File: config.mk
export PLATFORM = asap7
export DESIGN_NAME = mux_8_1_scan_ctrl
export DESIGN_NICKNAME = d
export VERILOG_FILES = /design/src/rtl/mux_8_1_scan_ctrl.sv
export SDC_FILE = /design/constraint.sdc
export NUM_CORES = 1
export LEC_CHECK = 0
export ABC_AREA = 1
export BUFFER_PORTS_ARGS = -buffer_cell BUFx2_ASAP7_75t_R
export CORE_ASPECT_RATIO = 2
export CORE_MARGIN = 1
export CORE_UTILIZATION = 45
export CORNER = TC
export CTS_BUF_LIST = BUFx8_ASAP7_75t_R BUFx16f_ASAP7_75t_R
export DETAILED_ROUTE_END_ITERATION = 10
export PLACE_DENSITY = 0.72
export REMOVE_ABC_BUFFERS = 1
export SETUP_SLACK_MARGIN = 20.0
export SLEW_MARGIN = 25
export SYNTH_ARGS = -nofsm -noshare
export SYNTH_HDL_FRONTEND = slang
export SYNTH_SLANG_ARGS = --single-unit
File: constraint.sdc
# times in ps, capacitances in fF
create_clock -name CLK -period 230 [get_ports CLK]
set_input_delay 11.5 -clock CLK [delete_from_list [all_inputs] [get_ports CLK]]
set_output_delay 11.5 -clock CLK [all_outputs]
set_load 10 [all_outputs]
File: src/rtl/mux_8_1_scan_ctrl.sv
// Drives a captured byte onto an 8:1 mux and scans S2..S0 so the mux output becomes a serial stream.
// Load-to-first-SVALID 2 edges; HOLD stalls the scan, LOAD is ignored while BUSY; ERR is sticky on mismatch.
module mux_8_1_scan_ctrl #(
  parameter bit MSB_FIRST = 1'b0
) (
  input  logic       CLK,
  input  logic       RST_N,
  input  logic       LOAD,
  input  logic [7:0] DIN,
  input  logic       HOLD,
  input  logic       MUX_OUT,
  output logic [7:0] I_BUS,
  output logic       S0,
  output logic       S1,
  output logic       S2,
  output logic       SOUT,
  output logic       SVALID,
  output logic       BUSY,
  output logic       DONE,
  output logic       ERR
);

  localparam int WIDTH_SEL = 3;
  localparam logic [WIDTH_SEL-1:0] SEL_START = MSB_FIRST ? 3'd7 : 3'd0;

  typedef enum logic {IDLE, SCAN} state_t;

  state_t               state_q, state_d;
  logic [7:0]           ibus_q, ibus_d;
  logic [WIDTH_SEL-1:0] sel_q, sel_d;
  logic [2:0]           cnt_q, cnt_d;
  logic                 sout_q, sout_d;
  logic                 svalid_q, svalid_d;
  logic                 busy_q, busy_d;
  logic                 done_q, done_d;
  logic                 err_q, err_d;

  always_comb begin
    state_d  = state_q;
    ibus_d   = ibus_q;
    sel_d    = sel_q;
    cnt_d    = cnt_q;
    sout_d   = sout_q;
    svalid_d = 1'b0;
    busy_d   = busy_q;
    done_d   = 1'b0;
    err_d    = err_q;
    case (state_q)
      IDLE: begin
        if (LOAD) begin
          ibus_d  = DIN;
          sel_d   = SEL_START;
          cnt_d   = 3'd0;
          err_d   = 1'b0;
          busy_d  = 1'b1;
          state_d = SCAN;
        end
      end
      SCAN: begin
        if (!HOLD) begin
          // The mux output reflects the select presented during this cycle.
          sout_d   = MUX_OUT;
          svalid_d = 1'b1;
          err_d    = err_q | (MUX_OUT != ibus_q[sel_q]);
          sel_d    = MSB_FIRST ? sel_q - 3'd1 : sel_q + 3'd1;
          cnt_d    = cnt_q + 3'd1;
          if (cnt_q == 3'd7) begin
            done_d  = 1'b1;
            busy_d  = 1'b0;
            sel_d   = SEL_START;
            state_d = IDLE;
          end
        end
      end
      default: state_d = IDLE;
    endcase
  end

  always_ff @(posedge CLK or negedge RST_N) begin
    if (!RST_N) begin
      state_q  <= IDLE;
      ibus_q   <= 8'd0;
      sel_q    <= '0;
      cnt_q    <= 3'd0;
      sout_q   <= 1'b0;
      svalid_q <= 1'b0;
      busy_q   <= 1'b0;
      done_q   <= 1'b0;
      err_q    <= 1'b0;
    end else begin
      state_q  <= state_d;
      ibus_q   <= ibus_d;
      sel_q    <= sel_d;
      cnt_q    <= cnt_d;
      sout_q   <= sout_d;
      svalid_q <= svalid_d;
      busy_q   <= busy_d;
      done_q   <= done_d;
      err_q    <= err_d;
    end
  end

  assign I_BUS  = ibus_q;
  assign S0     = sel_q[0];
  assign S1     = sel_q[1];
  assign S2     = sel_q[2];
  assign SOUT   = sout_q;
  assign SVALID = svalid_q;
  assign BUSY   = busy_q;
  assign DONE   = done_q;
  assign ERR    = err_q;

endmodule

Word-level counts from Yosys, hierarchy flattened

Index checks and enable logic that the tools add are counted.

Reduce and logical (&&, ||, !) cells: 4
Add/sub/neg operators: 2
Bitwise gates (word level): 3
Eq/ne operators: 5
Order comparisons: 1
Muxes and demuxes: 24

Operators with widths:

| kind                                                                     | count |
|---|---|
| 1-bit 2-to-1 mux                                                         | 14 |
| 3-bit 2-to-1 mux                                                         | 4 |
| 3-bit one-hot mux with 2 select lines                                    | 2 |
| 3-bit by 1-bit adder with 3-bit output (second input constant)           | 2 |
| 1-bit one-hot mux with 2 select lines                                    | 3 |
| 2-bit AND reduction                                                      | 3 |
| 3-bit by 4-bit < comparator with 1-bit output (second input constant)    | 1 |
| 2-bit inequality test (second input constant)                            | 2 |
| 1-bit binary-select mux with 3-bit select                                | 1 |
| 3-bit == test (second input constant)                                    | 1 |
| 3-bit AND reduction                                                      | 1 |
| 2-bit by 1-bit inequality test with 1-bit output (second input constant) | 1 |
| 1-bit inverter                                                           | 2 |
| 1-bit inequality test                                                    | 1 |
| 1-bit bitwise OR                                                         | 1 |

Flip-flop bits (word level): 20
Output and inout port bits: 16
Bits of input ports: 13

Longest topological paths before layout

Gate-level depths: netlist (run 1).

Word-level depth: 6
Gate-level depth with buffers: 9
Gate-level depth less buffers: 8

Worst setup path after synthesis (run 1)

No wires, ideal clock.

Path kind: reg-to-reg
From: register sel_q[1]
To: register err_q, in the netlist ERR
Period minus slack after synthesis: 242.6 ps
Required time: 206.6 ps
Library setup time: 23.4 ps
Path buffers: 0
Arrival time: 219.2 ps
Stages on the path, launching flop included: 8
Slack: -12.6 ps
Cells stage by stage: DFFASRHQNx1 INVx1 AOI21x1 NAND2x1 NAND2x1 AND2x2 OAI21x1 NAND2x1

Word-level cells in the longest chain between the ends: 6

Ends and longest elaborated chain:

| item                                      | line | source |
|---|---|---|
| from (decl)                               | 30   | `logic [WIDTH_SEL-1:0] sel_q, sel_d;` |
| from (signal assigned)                    | 93   | `sel_q <= sel_d;` |
| 1-bit binary-select mux with 3-bit select | 64   | `err_d = err_q \| (MUX_OUT != ibus_q[sel_q]);` |
| 1-bit 2-to-1 mux (not written as such)    | 64   |  |
| 1-bit inequality test                     | 64   |  |
| 1-bit bitwise OR                          | 64   |  |
| 1-bit 2-to-1 mux                          | 60   | `if (!HOLD) begin` |
| 1-bit one-hot mux with 2 select lines     | 48   | `case (state_q)` |
| to (signal assigned)                      | 99   | `err_q <= err_d;` |
| to (decl)                                 | 36   | `logic err_q, err_d;` |

No other way between the ends. The select of a mux whose other input is x is not followed.
A chain may end at the register's enable or synchronous reset.

Worst setup path in the final report (run 1)

From: register sel_q[2]
To: register err_q, in the netlist ERR

Same word-level chain as after synthesis.

==> flow_summary.json, run 1 <==
{
  "gp_congestion": 0.516,
  "path_cells": "BUFx6f -> INVx5 -> NAND2x2 -> AOI21x1 -> NAND2x1 -> NAND2x1 -> AND2x2 -> OAI21x1 -> NAND2x1",
  "ir_worst_vdd_mv": 8.02,
  "die_x_um": 6.06,
  "worstMarginPinSlew_ps": 86.9,
  "vias": 1094,
  "grt_remaining_overflow": 0,
  "clock_path_buffers": 2,
  "netlist_area_um2": 14.9,
  "crit_required_ps": 257,
  "fin_crit_ps": 217,
  "crit_path_frequent_cell": "NAND2x1",
  "finalHoldViolCount": 0,
  "seqPwrFrac": 0.278,
  "cts_made_buffers": 3,
  "r2r-start": "sel_q[2]",
  "max_slew_margin": 0.729,
  "path_max_fanout": 8,
  "fmax_mhz": 4600,
  "crit_path_start": "sel_q[2]",
  "grt_start_max_net_pins": 21,
  "cts.sinks": 20,
  "setup_viol": 0,
  "clock_power_share": 0.120,
  "initialDrtViolationCount": 8,
  "whs_ps": 3.21,
  "p_per_area_mw_per_mm2": 34400,
  "m3_usage": 0.149,
  "synth-compound-area-share": 0.184,
  "drive_gt1_frac": 0.393,
  "drc": 0,
  "clk_latency_ps": 45,
  "rsz0062_at_grt": "yes",
  "io_buffers": 28,
  "synth.top_cell.area_share": 0.510,
  "slowest_stage": "DFFASRHQNx1",
  "postLayoutSetupSlackWorst_ps": 12.6,
  "critPathTopFamily": "simple AND/OR/NAND/NOR gates",
  "dp_slack_ps": 8.03,
  "hold_start": "LOAD",
  "grt_usage": 0.0655,
  "max_stage_delay_ps": 61,
  "ctsRootBufferMaster": "BUFx8",
  "synth_area_leaders": "DFFASRHQNx1, AO21x1, NOR2x1",
  "p_int_uw": 395,
  "syn_inst": 105,
  "core-area_um2": 31.3,
  "power_frac_comb": 0.602,
  "top_usage_layer": "M3",
  "switching_share": 0.482,
  "timing.final.crit_share": 0.945,
  "cp_num_buf_inv": 2,
  "ys_types": 20,
  "worstPathArrival_ps": 244,
  "use_m4": 0.0294,
  "grt_pass1_vias": 1188,
  "leakage_nw": 14.5,
  "synth-xor-area-share": 0,
  "slew_violations": 0,
  "grt_pass1_wl_um": 490,
  "antenna_cells": 0,
  "power_switching_uw": 367,
  "postRouteWirelength_um": 293,
  "synth_seq_cells": 20,
  "fp.dieArea_um2": 61.4,
  "grtUsagem2": 0.103,
  "ant_nets": 0,
  "synth-simple-area-share": 0.206,
  "avgSynthCellArea_um2": 0.142,
  "area_delta_synth_final_pct": 48.8,
  "run_status": "finished clean",
  "yosysSeqAreaShare": 0.510,
  "skew_ps": 2.62,
  "yosysWarnings": 1,
  "h-tree-depth": 1,
  "end_kind": "register",
  "start_util": 0.475,
  "fin_util": 0.707,
  "dp_hpwl_um": 224,
  "via_per_inst": 4.64,
  "yosysTopAreaCell": "DFFASRHQNx1",
  "startpoint_type": "register",
  "ios": 29,
  "drtPass1Iterations": 2,
  "nets": 192,
  "hp-class": "in2reg",
  "synth_comb_area_leader": "simple AND/OR/NAND/NOR gates",
  "maxCapViolations": 0,
  "critical_path_class": "reg2reg",
  "row_count": 29,
  "post_drt_wl_per_cell_um": 1.24,
  "synth_fa_ha_area_frac": 0,
  "clkTransAtPathRegs_ps": 16,
  "die_y_um": 10.1,
  "cts_tree": "done"
}
## logic make-up after synthesis
logic type	Yosys count
compound gates	27
buf+inv	25
simple gates	32
flops	20
other cells	1
## power groups by stage
| stage | Clock [mW] | Combinational (mW) | Sequential (mW) |
|---|---|---|---|
| floorplan | 0 | 0.322 | 0.227 |
| global placement | 0 | 0.428 | 0.211 |
| detailed placement | 0 | 0.432 | 0.212 |
| CTS | 0.0928 | 0.453 | 0.213 |
| global route | 0.0963 | 0.476 | 0.216 |
| finish | 0.0914 | 0.459 | 0.212 |
## per-stage QoR
| step | std cells | instance area (um2) | total power [mW] | TNS (ps) |
|---|---|---|---|---|
| finish | 236 | 22.1 | 0.762 | 0 |
| global placement | 214 | 19.7 | 0.639 | 0 |
| CTS | 233 | 21.8 | 0.759 | 0 |
| detailed placement | 214 | 19.7 | 0.644 | 0 |
| global route | 236 | 22.1 | 0.788 | 0 |
| floorplan | 121 | 15.3 | 0.549 | -43.1 |
## worst paths after layout
| kind | endpoint | depth (start not counted) | slack, ps |
|---|---|---|---|
| setup / recovery | ERR | 9 | 13 |
| hold / removal | state_q | 4 | 3 |
| setup reg to reg | ERR | 9 | 13 |
| hold reg to reg | BUSY | 2 | 69 |
| max in group asynchronous | SOUT | 3 | 201 |
| min in group asynchronous | I_BUS[6] | 3 | 7 |
## cell usage after synthesis, drive strengths merged
cell,number
TIEHI,1
NOR2,13
BUF,3
DFFASRHQN,20
INV,22
AND3,3
AND2,4
OR4,1
NAND2,9
AO32,1
OAI21,5
AO21,14
OR3,2
AOI21,7
## routing by layer
metal,wire [um],share of wire
M7,0,0
M6,0,0
M5,16,0.055
M4,29,0.099
M3,167,0.57
M2,80,0.27
## area by class of cell
class	count	area (um2)
multi-input cells	59	5.92
repair buffers	53	4.23
well taps	58	1.69
fillers	188	9.16
flip-flops and latches	20	7.58
tie cells	20	0.875
inverters	22	1.14
clock buffers	4	0.700
## worst register-to-register path, delay by kind of cell, from the launching register on
family	cells	stage delay [ps]
DFF	1	61
AOI/OAI and AO/OA	2	23
buffers and inverters	2	43
and+or+nand+nor	5	72
## flip-flops by register name, indices dropped and copies added (netlist names)
name     cells
ERR          1
DONE         1
SVALID       1
I_BUS        8
cnt_q        3
sel_q        3
BUSY         1
state_q      1
SOUT         1
## cell usage in the layout (no fill, tap or decap)
master / synthesis / routed
OR3x1: 2 / 2
NOR2x2: 2 / 2
INVx3: 0 / 1
NAND2x1: 9 / 7
AO21x1: 14 / 14
NAND2x2: 0 / 2
INVx4: 2 / 2
AO32x1: 1 / 1
AND3x1: 2 / 2
BUFx8: 0 / 4
BUFx3: 0 / 10
INVx1: 18 / 18
AOI21x1: 7 / 7
BUFx6f: 2 / 3
OR4x1: 1 / 1
INVx5: 0 / 1
AND3x2: 1 / 1
AND2x4: 2 / 2
NOR2x1: 11 / 11
DFFASRHQNx1: 20 / 20
BUFx2: 1 / 40
OAI21x1: 5 / 5
AND2x2: 2 / 2
TIEHIx1: 1 / 20
## repair_timing
| action | 4_1_cts | 5_1_grt |
|---|---|---|
| hold endpoints to repair | 31 | 0 |
| resized for setup | 5 | 3 |
| setup buffers | 3 | 3 |
| setup endpoints to repair | 5 | 4 |
| hold buffers | 12 | 0 |
| pin swaps | 3 | 3 |
(Power assumes the default switching activity.)
==> inputs of run 2 (changes only) <==
--- a/config.mk
+++ b/config.mk
@@ -5,7 +5,6 @@
 export SDC_FILE = /design/constraint.sdc
 export NUM_CORES = 1
 export LEC_CHECK = 0
-export ABC_AREA = 1
 export BUFFER_PORTS_ARGS = -buffer_cell BUFx2_ASAP7_75t_R
 export CORE_ASPECT_RATIO = 2
 export CORE_MARGIN = 1
==> constraint.sdc (replaced) <==
# times in ps, capacitances in fF
create_clock -name CLK -period 230 [get_ports CLK]
set_input_delay 34.5 -clock CLK [delete_from_list [all_inputs] [get_ports CLK]]
set_output_delay 34.5 -clock CLK [all_outputs]
set_load 10 [all_outputs]
==> flow_summary.json, run 2 <==
{
  "drive_gt1_frac": 0.387,
  "grt_pass1_wl_um": 518,
  "crit_required_ps": 258,
  "ys.flop_type": "DFFASRHQNx1",
  "r2r-start": "sel_q[2]",
  "yosysWarnings": 1,
  "postLayoutSetupSlackWorst_ps": -0.0163,
  "clock_path_buffers": 2,
  "max_stage_delay_ps": 70,
  "m3_usage": 0.155,
  "clk_latency_ps": 44,
  "cp_num_buf_inv": 1,
  "reg2reg_setup_slack_ps": -0.02,
  "grt_pass1_vias": 1203,
  "initialDrtViolationCount": 16,
  "setup_viol": 1,
  "area_delta_synth_final_pct": 42.9,
  "maxCapViolations": 0,
  "gp_congestion": 0.518,
  "fillCellCount": 175,
  "slew_violations": 0,
  "top_usage_layer": "M3",
  "nets": 182,
  "synth_area_leaders": "DFFASRHQNx1, AO21x1, AND3x1",
  "grt_remaining_overflow": 0,
  "rr_worst_depth": 6,
  "antenna_cells": 0,
  "end_kind": "register",
  "whs_ps": -0.657,
  "wl_m3_um": 181,
  "wl_m2_um": 98,
  "cts-hold-fix-buffers": 0,
  "row_count": 29,
  "mostFrequentLayoutCell": "BUFx2",
  "synth_commonest_cells": "INVx1, DFFASRHQNx1, AO21x1",
  "dr_wl_m4_um": 21,
  "die_x_um": 6.07,
  "finalHoldViolCount": 4,
  "syn_inst": 110,
  "cts_tree": "done",
  "ios": 29,
  "ctsRootBufferMaster": "BUFx8",
  "yosysTopAreaCell": "DFFASRHQNx1",
  "avgSynthCellArea_um2": 0.136,
  "multiInputGateArea_um2": 6.02,
  "io_buffers": 28,
  "fin_util": 0.681,
  "regArea_um2": 7.58,
  "fin_crit_ps": 230,
  "timing.final.crit_share": 1.00,
  "hp-class": "in2async",
  "yosysMostFrequentCell": "INVx1",
  "largest_register_ffs": 8,
  "ys_types": 20,
  "worstPathArrival_ps": 258,
  "fmax_mhz": 4350,
  "reg2reg_to": "ERR",
  "critPathTopFamily": "flip-flops",
  "start_util": 0.477,
  "cts_made_buffers": 3,
  "netlist_area_um2": 14.9,
  "grt_usage": 0.0683,
  "vias": 1178,
  "p_per_area_mw_per_mm2": 33600,
  "grt_start_max_net_pins": 21,
  "grtUsagem2": 0.119,
  "use_m4": 0.0201,
  "core-area_um2": 31.3,
  "async_flop_share": 1.00,
  "final_cell_mix": "BUFx2, INVx1, DFFASRHQNx1, TIEHIx1, AO21x1",
  "path_max_fanout": 7,
  "path_cells": "BUFx6f -> NAND2x1 -> OA21x2 -> AND3x1 -> OR5x1 -> OA211x2",
  "dp_slack_ps": -4.45,
  "violations": "negative hold slack, negative setup slack",
  "ant_nets": 0,
  "skew_ps": 1.49,
  "fp.dieArea_um2": 61.5,
  "slowest_stage": "DFFASRHQNx1",
  "startpoint_type": "register",
  "die_y_um": 10.1,
  "run_status": "finished with violations",
  "leakage_nw": 15.0,
  "drc": 0,
  "drtPass1Iterations": 2,
  "via_per_inst": 5.21,
  "post_drt_wl_per_cell_um": 1.42,
  "rsz0062_at_grt": "yes",
  "critical_path_class": "reg2reg",
  "dp_hpwl_um": 254,
  "yosysSeqAreaShare": 0.508,
  "worstMarginPinSlew_ps": 91.5,
  "clkTransAtPathRegs_ps": 15,
  "max_slew_margin": 0.714,
  "postRouteWirelength_um": 322,
  "synth_seq_cells": 20,
  "h-tree-depth": 1,
  "synth.top_cell.area_share": 0.508,
  "ir_worst_vdd_mv": 8.48,
  "cts.sinks": 20
}
-- run 2: worst max-delay path by stage --
stage	depth (start not counted)	slack (ps)	end	from
final	6	-0.02	ERR	sel_q[2]
after global routing	6	-6	ERR	sel_q[2]
after CTS	6	-0.3	ERR	sel_q[2]
after detailed placement	5	-4	ERR	sel_q[2]
after global placement	5	-2	ERR	sel_q[2]
after floorplan	5	-45	ERR	sel_q[1]
-- run 2: final cells by class --
class	instances	area share
clock buffers	4	0.0328
inverters	22	0.0458
multi-input cells	63	0.282
flip-flops and latches	20	0.356
well taps	58	0.0793
tie cells	20	0.0410
repair buffers	39	0.163
-- run 2: layer usage --
layer	part of all wire	vias up
M7	0	-
M6	0	0
M5	0.065	0
M4	0.065	24
M3	0.56	58
M2	0.30	648
M1	-	448
-- run 2: worst register-to-register path, stage by stage (launching register included) --
cell and delay [ps]:
DFFASRHQNx1 70, BUFx6f 29, NAND2x1 11, OA21x2 23
AND3x1 31, OR5x1 24, OA211x2 26
-- run 2: report_power, final --
part / leakage (nW) / switching, mW / total [mW] / internal [mW]
combinational: 10.6 / 0.251 / 0.429 / 0.178
sequential: 3.48 / 0.0324 / 0.195 / 0.163
clock: 0.955 / 0.0329 / 0.0917 / 0.0589
total: 15.0 / 0.316 / 0.716 / 0.399
-- run 2: cell families (layout without fill, tap and decap cells) --
| family | Yosys count | after routing | synth area share |
|---|---|---|---|
| other | 1 | 20 | 0.00293 |
| flip-flops | 20 | 20 | 0.508 |
| AND/OR/NAND/NOR | 37 | 37 | 0.225 |
| XOR/XNOR | 1 | 1 | 0.0108 |
| buffers and inverters | 26 | 65 | 0.0890 |
| AO/OA/AOI/OAI | 25 | 25 | 0.164 |
-- run 2: repair_timing --
action	in CTS	in global routing
cloned	0	0
endpoints found under the setup margin	4	6
setup buffers	1	1
pin swaps	6	2
gates resized for setup	10	2
-- run 2: through the flow --
| stage | area (um2) | hold slack, ps | total power [mW] | cells | TNS (ps) |
|---|---|---|---|---|---|
| floorplan | 15.4 | 13.3 | 0.500 | 125 | -50.3 |
| global placement | 20.0 | 49.7 | 0.593 | 220 | -2.27 |
| detailed placement | 20.0 | 49.6 | 0.599 | 220 | -4.45 |
| CTS | 21.2 | 0.733 | 0.714 | 225 | -0.282 |
| global route | 21.3 | 0.671 | 0.735 | 226 | -5.83 |
| finish | 21.3 | -0.657 | 0.716 | 226 | -0.0163 |
==> inputs of run 3 (changes only) <==
--- a/config.mk
+++ b/config.mk
@@ -5,12 +5,14 @@
 export SDC_FILE = /design/constraint.sdc
 export NUM_CORES = 1
 export LEC_CHECK = 0
+export ABC_AREA = 1
 export BUFFER_PORTS_ARGS = -buffer_cell BUFx2_ASAP7_75t_R
 export CORE_ASPECT_RATIO = 2
 export CORE_MARGIN = 1
 export CORE_UTILIZATION = 45
 export CORNER = TC
 export CTS_BUF_LIST = BUFx8_ASAP7_75t_R BUFx16f_ASAP7_75t_R
+export CTS_CLUSTER_DIAMETER = 40
 export DETAILED_ROUTE_END_ITERATION = 10
 export PLACE_DENSITY = 0.72
 export REMOVE_ABC_BUFFERS = 1
==> flow_summary.json, run 3 (synthesis results as in run 1) <==
{
  "postRouteWirelength_um": 283,
  "die_x_um": 6.06,
  "slew_violations": 0,
  "dp_hpwl_um": 224,
  "fin_tns_setup_ps": 0,
  "grt_start_max_net_pins": 21,
  "fmax_mhz": 4580,
  "ctsRootBufferMaster": "BUFx8",
  "area_delta_synth_final_pct": 46.5,
  "rsz0062_at_grt": "yes",
  "cts.sinks": 20,
  "power_uw": 786,
  "grt_pass1_wl_um": 470,
  "crit_path_frequent_cell": "NAND2x1",
  "mostFrequentLayoutCell": "BUFx2",
  "max_stage_delay_ps": 61,
  "grt_pass1_vias": 1134,
  "m3_usage": 0.139,
  "slowest_stage": "DFFASRHQNx1",
  "maxCapViolations": 0,
  "finalHoldViolCount": 2,
  "initialDrtViolationCount": 9,
  "antenna_cells": 0,
  "ant_nets": 0,
  "start_util": 0.475,
  "post_drt_wl_per_cell_um": 1.24,
  "cp_num_buf_inv": 2,
  "placed_cells": 214,
  "skew_ps": 2.50,
  "end_kind": "register",
  "ios": 29,
  "cts_made_buffers": 3,
  "crit_required_ps": 257,
  "die_y_um": 10.1,
  "critical_path_class": "reg2reg",
  "use_m4": 0.0272,
  "grtUsagem2": 0.102,
  "fillCellCount": 179,
  "startpoint_type": "register",
  "dp_slack_ps": 8.03,
  "violations": "negative hold slack",
  "grt_remaining_overflow": 0,
  "largest_register_ffs": 8,
  "setup_viol": 0,
  "drive_gt1_frac": 0.365,
  "drc": 0,
  "path_max_fanout": 8,
  "io_buffers": 28,
  "fp.dieArea_um2": 61.4,
  "core-area_um2": 31.3,
  "row_count": 29,
  "clk_latency_ps": 45,
  "fin_util": 0.696,
  "path_cells": "BUFx6f -> INVx5 -> NAND2x2 -> AOI21x1 -> NAND2x1 -> NAND2x1 -> AND2x2 -> OAI21x1 -> NAND2x1",
  "grt_usage": 0.0627,
  "hp-class": "in2async",
  "gp_congestion": 0.516,
  "postLayoutSetupSlackWorst_ps": 11.6,
  "drtPass1Iterations": 2,
  "whs_ps": -0.767,
  "ir_worst_vdd_mv": 8.28,
  "h-tree-depth": 1,
  "via_per_inst": 4.70,
  "nets": 184,
  "stdcell_count": 228,
  "max_slew_margin": 0.726,
  "vias": 1072,
  "clock_path_buffers": 2,
  "cts_tree": "done",
  "critPathTopFamily": "simple AND/OR/NAND/NOR gates",
  "reg2reg_setup_slack_ps": 12,
  "top_usage_layer": "M3",
  "fin_crit_ps": 218,
  "run_status": "finished with violations",
  "p_per_area_mw_per_mm2": 36100,
  "worstMarginPinSlew_ps": 87.7,
  "worstPathArrival_ps": 245,
  "timing.final.crit_share": 0.950,
  "clkTransAtPathRegs_ps": 16,
  "final_cell_mix": "BUFx2, DFFASRHQNx1, TIEHIx1",
  "leakage_nw": 14.5
}
## run 3: final timing paths
path                       cells after the start      from        to
min in group CLK                               2    DIN[7]  I_BUS[7]
hold / removal                                 1     RST_N  I_BUS[6]
setup reg to reg                               9  sel_q[2]       ERR
setup / recovery                               9  sel_q[2]       ERR
max in group asynchronous                      1     RST_N    SVALID
hold reg to reg                                2      BUSY      BUSY
## run 3: where the power goes
group          switching [mW]  internal [mW]  total (mW)
registers              0.0397          0.170       0.209
logic                   0.300          0.186       0.486
clock network          0.0320         0.0589      0.0909
total                   0.372          0.414       0.786
## run 3: per-stage QoR
stage                     hold WS (ps)  area (um2)
after global routing            0.0937        21.8
after detailed placement          49.6        19.7
after CTS                        0.325        21.0
final                           -0.767        21.8
after global placement            49.4        19.7
after floorplan                   13.3        15.3
## run 3: final cells by class
cell class	instances	area [um2]	area share
tap	58	1.69	0.0776
multi-input combinational	59	5.92	0.272
timing repair buffer	45	3.88	0.178
sequential	20	7.58	0.348
tie	20	0.875	0.0402
clock buffer	4	0.700	0.0321
inverter	22	1.14	0.0522
## run 3: timing repair
item | in CTS | in global routing
setup buffers | 3 | 7
gates resized for setup | 8 | 9
hold buffers | 0 | 0
pin swaps | 3 | 3
setup endpoints to repair | 7 | 12
## run 3: worst register-to-register path, delay by kind of cell (launching register included)
family,cells,stage delay [ps]
AOI/OAI and AO/OA,2,23
buffers and inverters,2,44
DFF,1,61
and+or+nand+nor,5,72
## run 3: routing by layer
metal / routed length, um / share of wire / vias to the layer above
M7: 0 / 0 / -
M6: 0 / 0 / 0
M5: 17 / 0.060 / 0
M4: 23 / 0.081 / 20
M3: 158 / 0.56 / 50
M2: 83 / 0.29 / 568
M1: - / - / 434
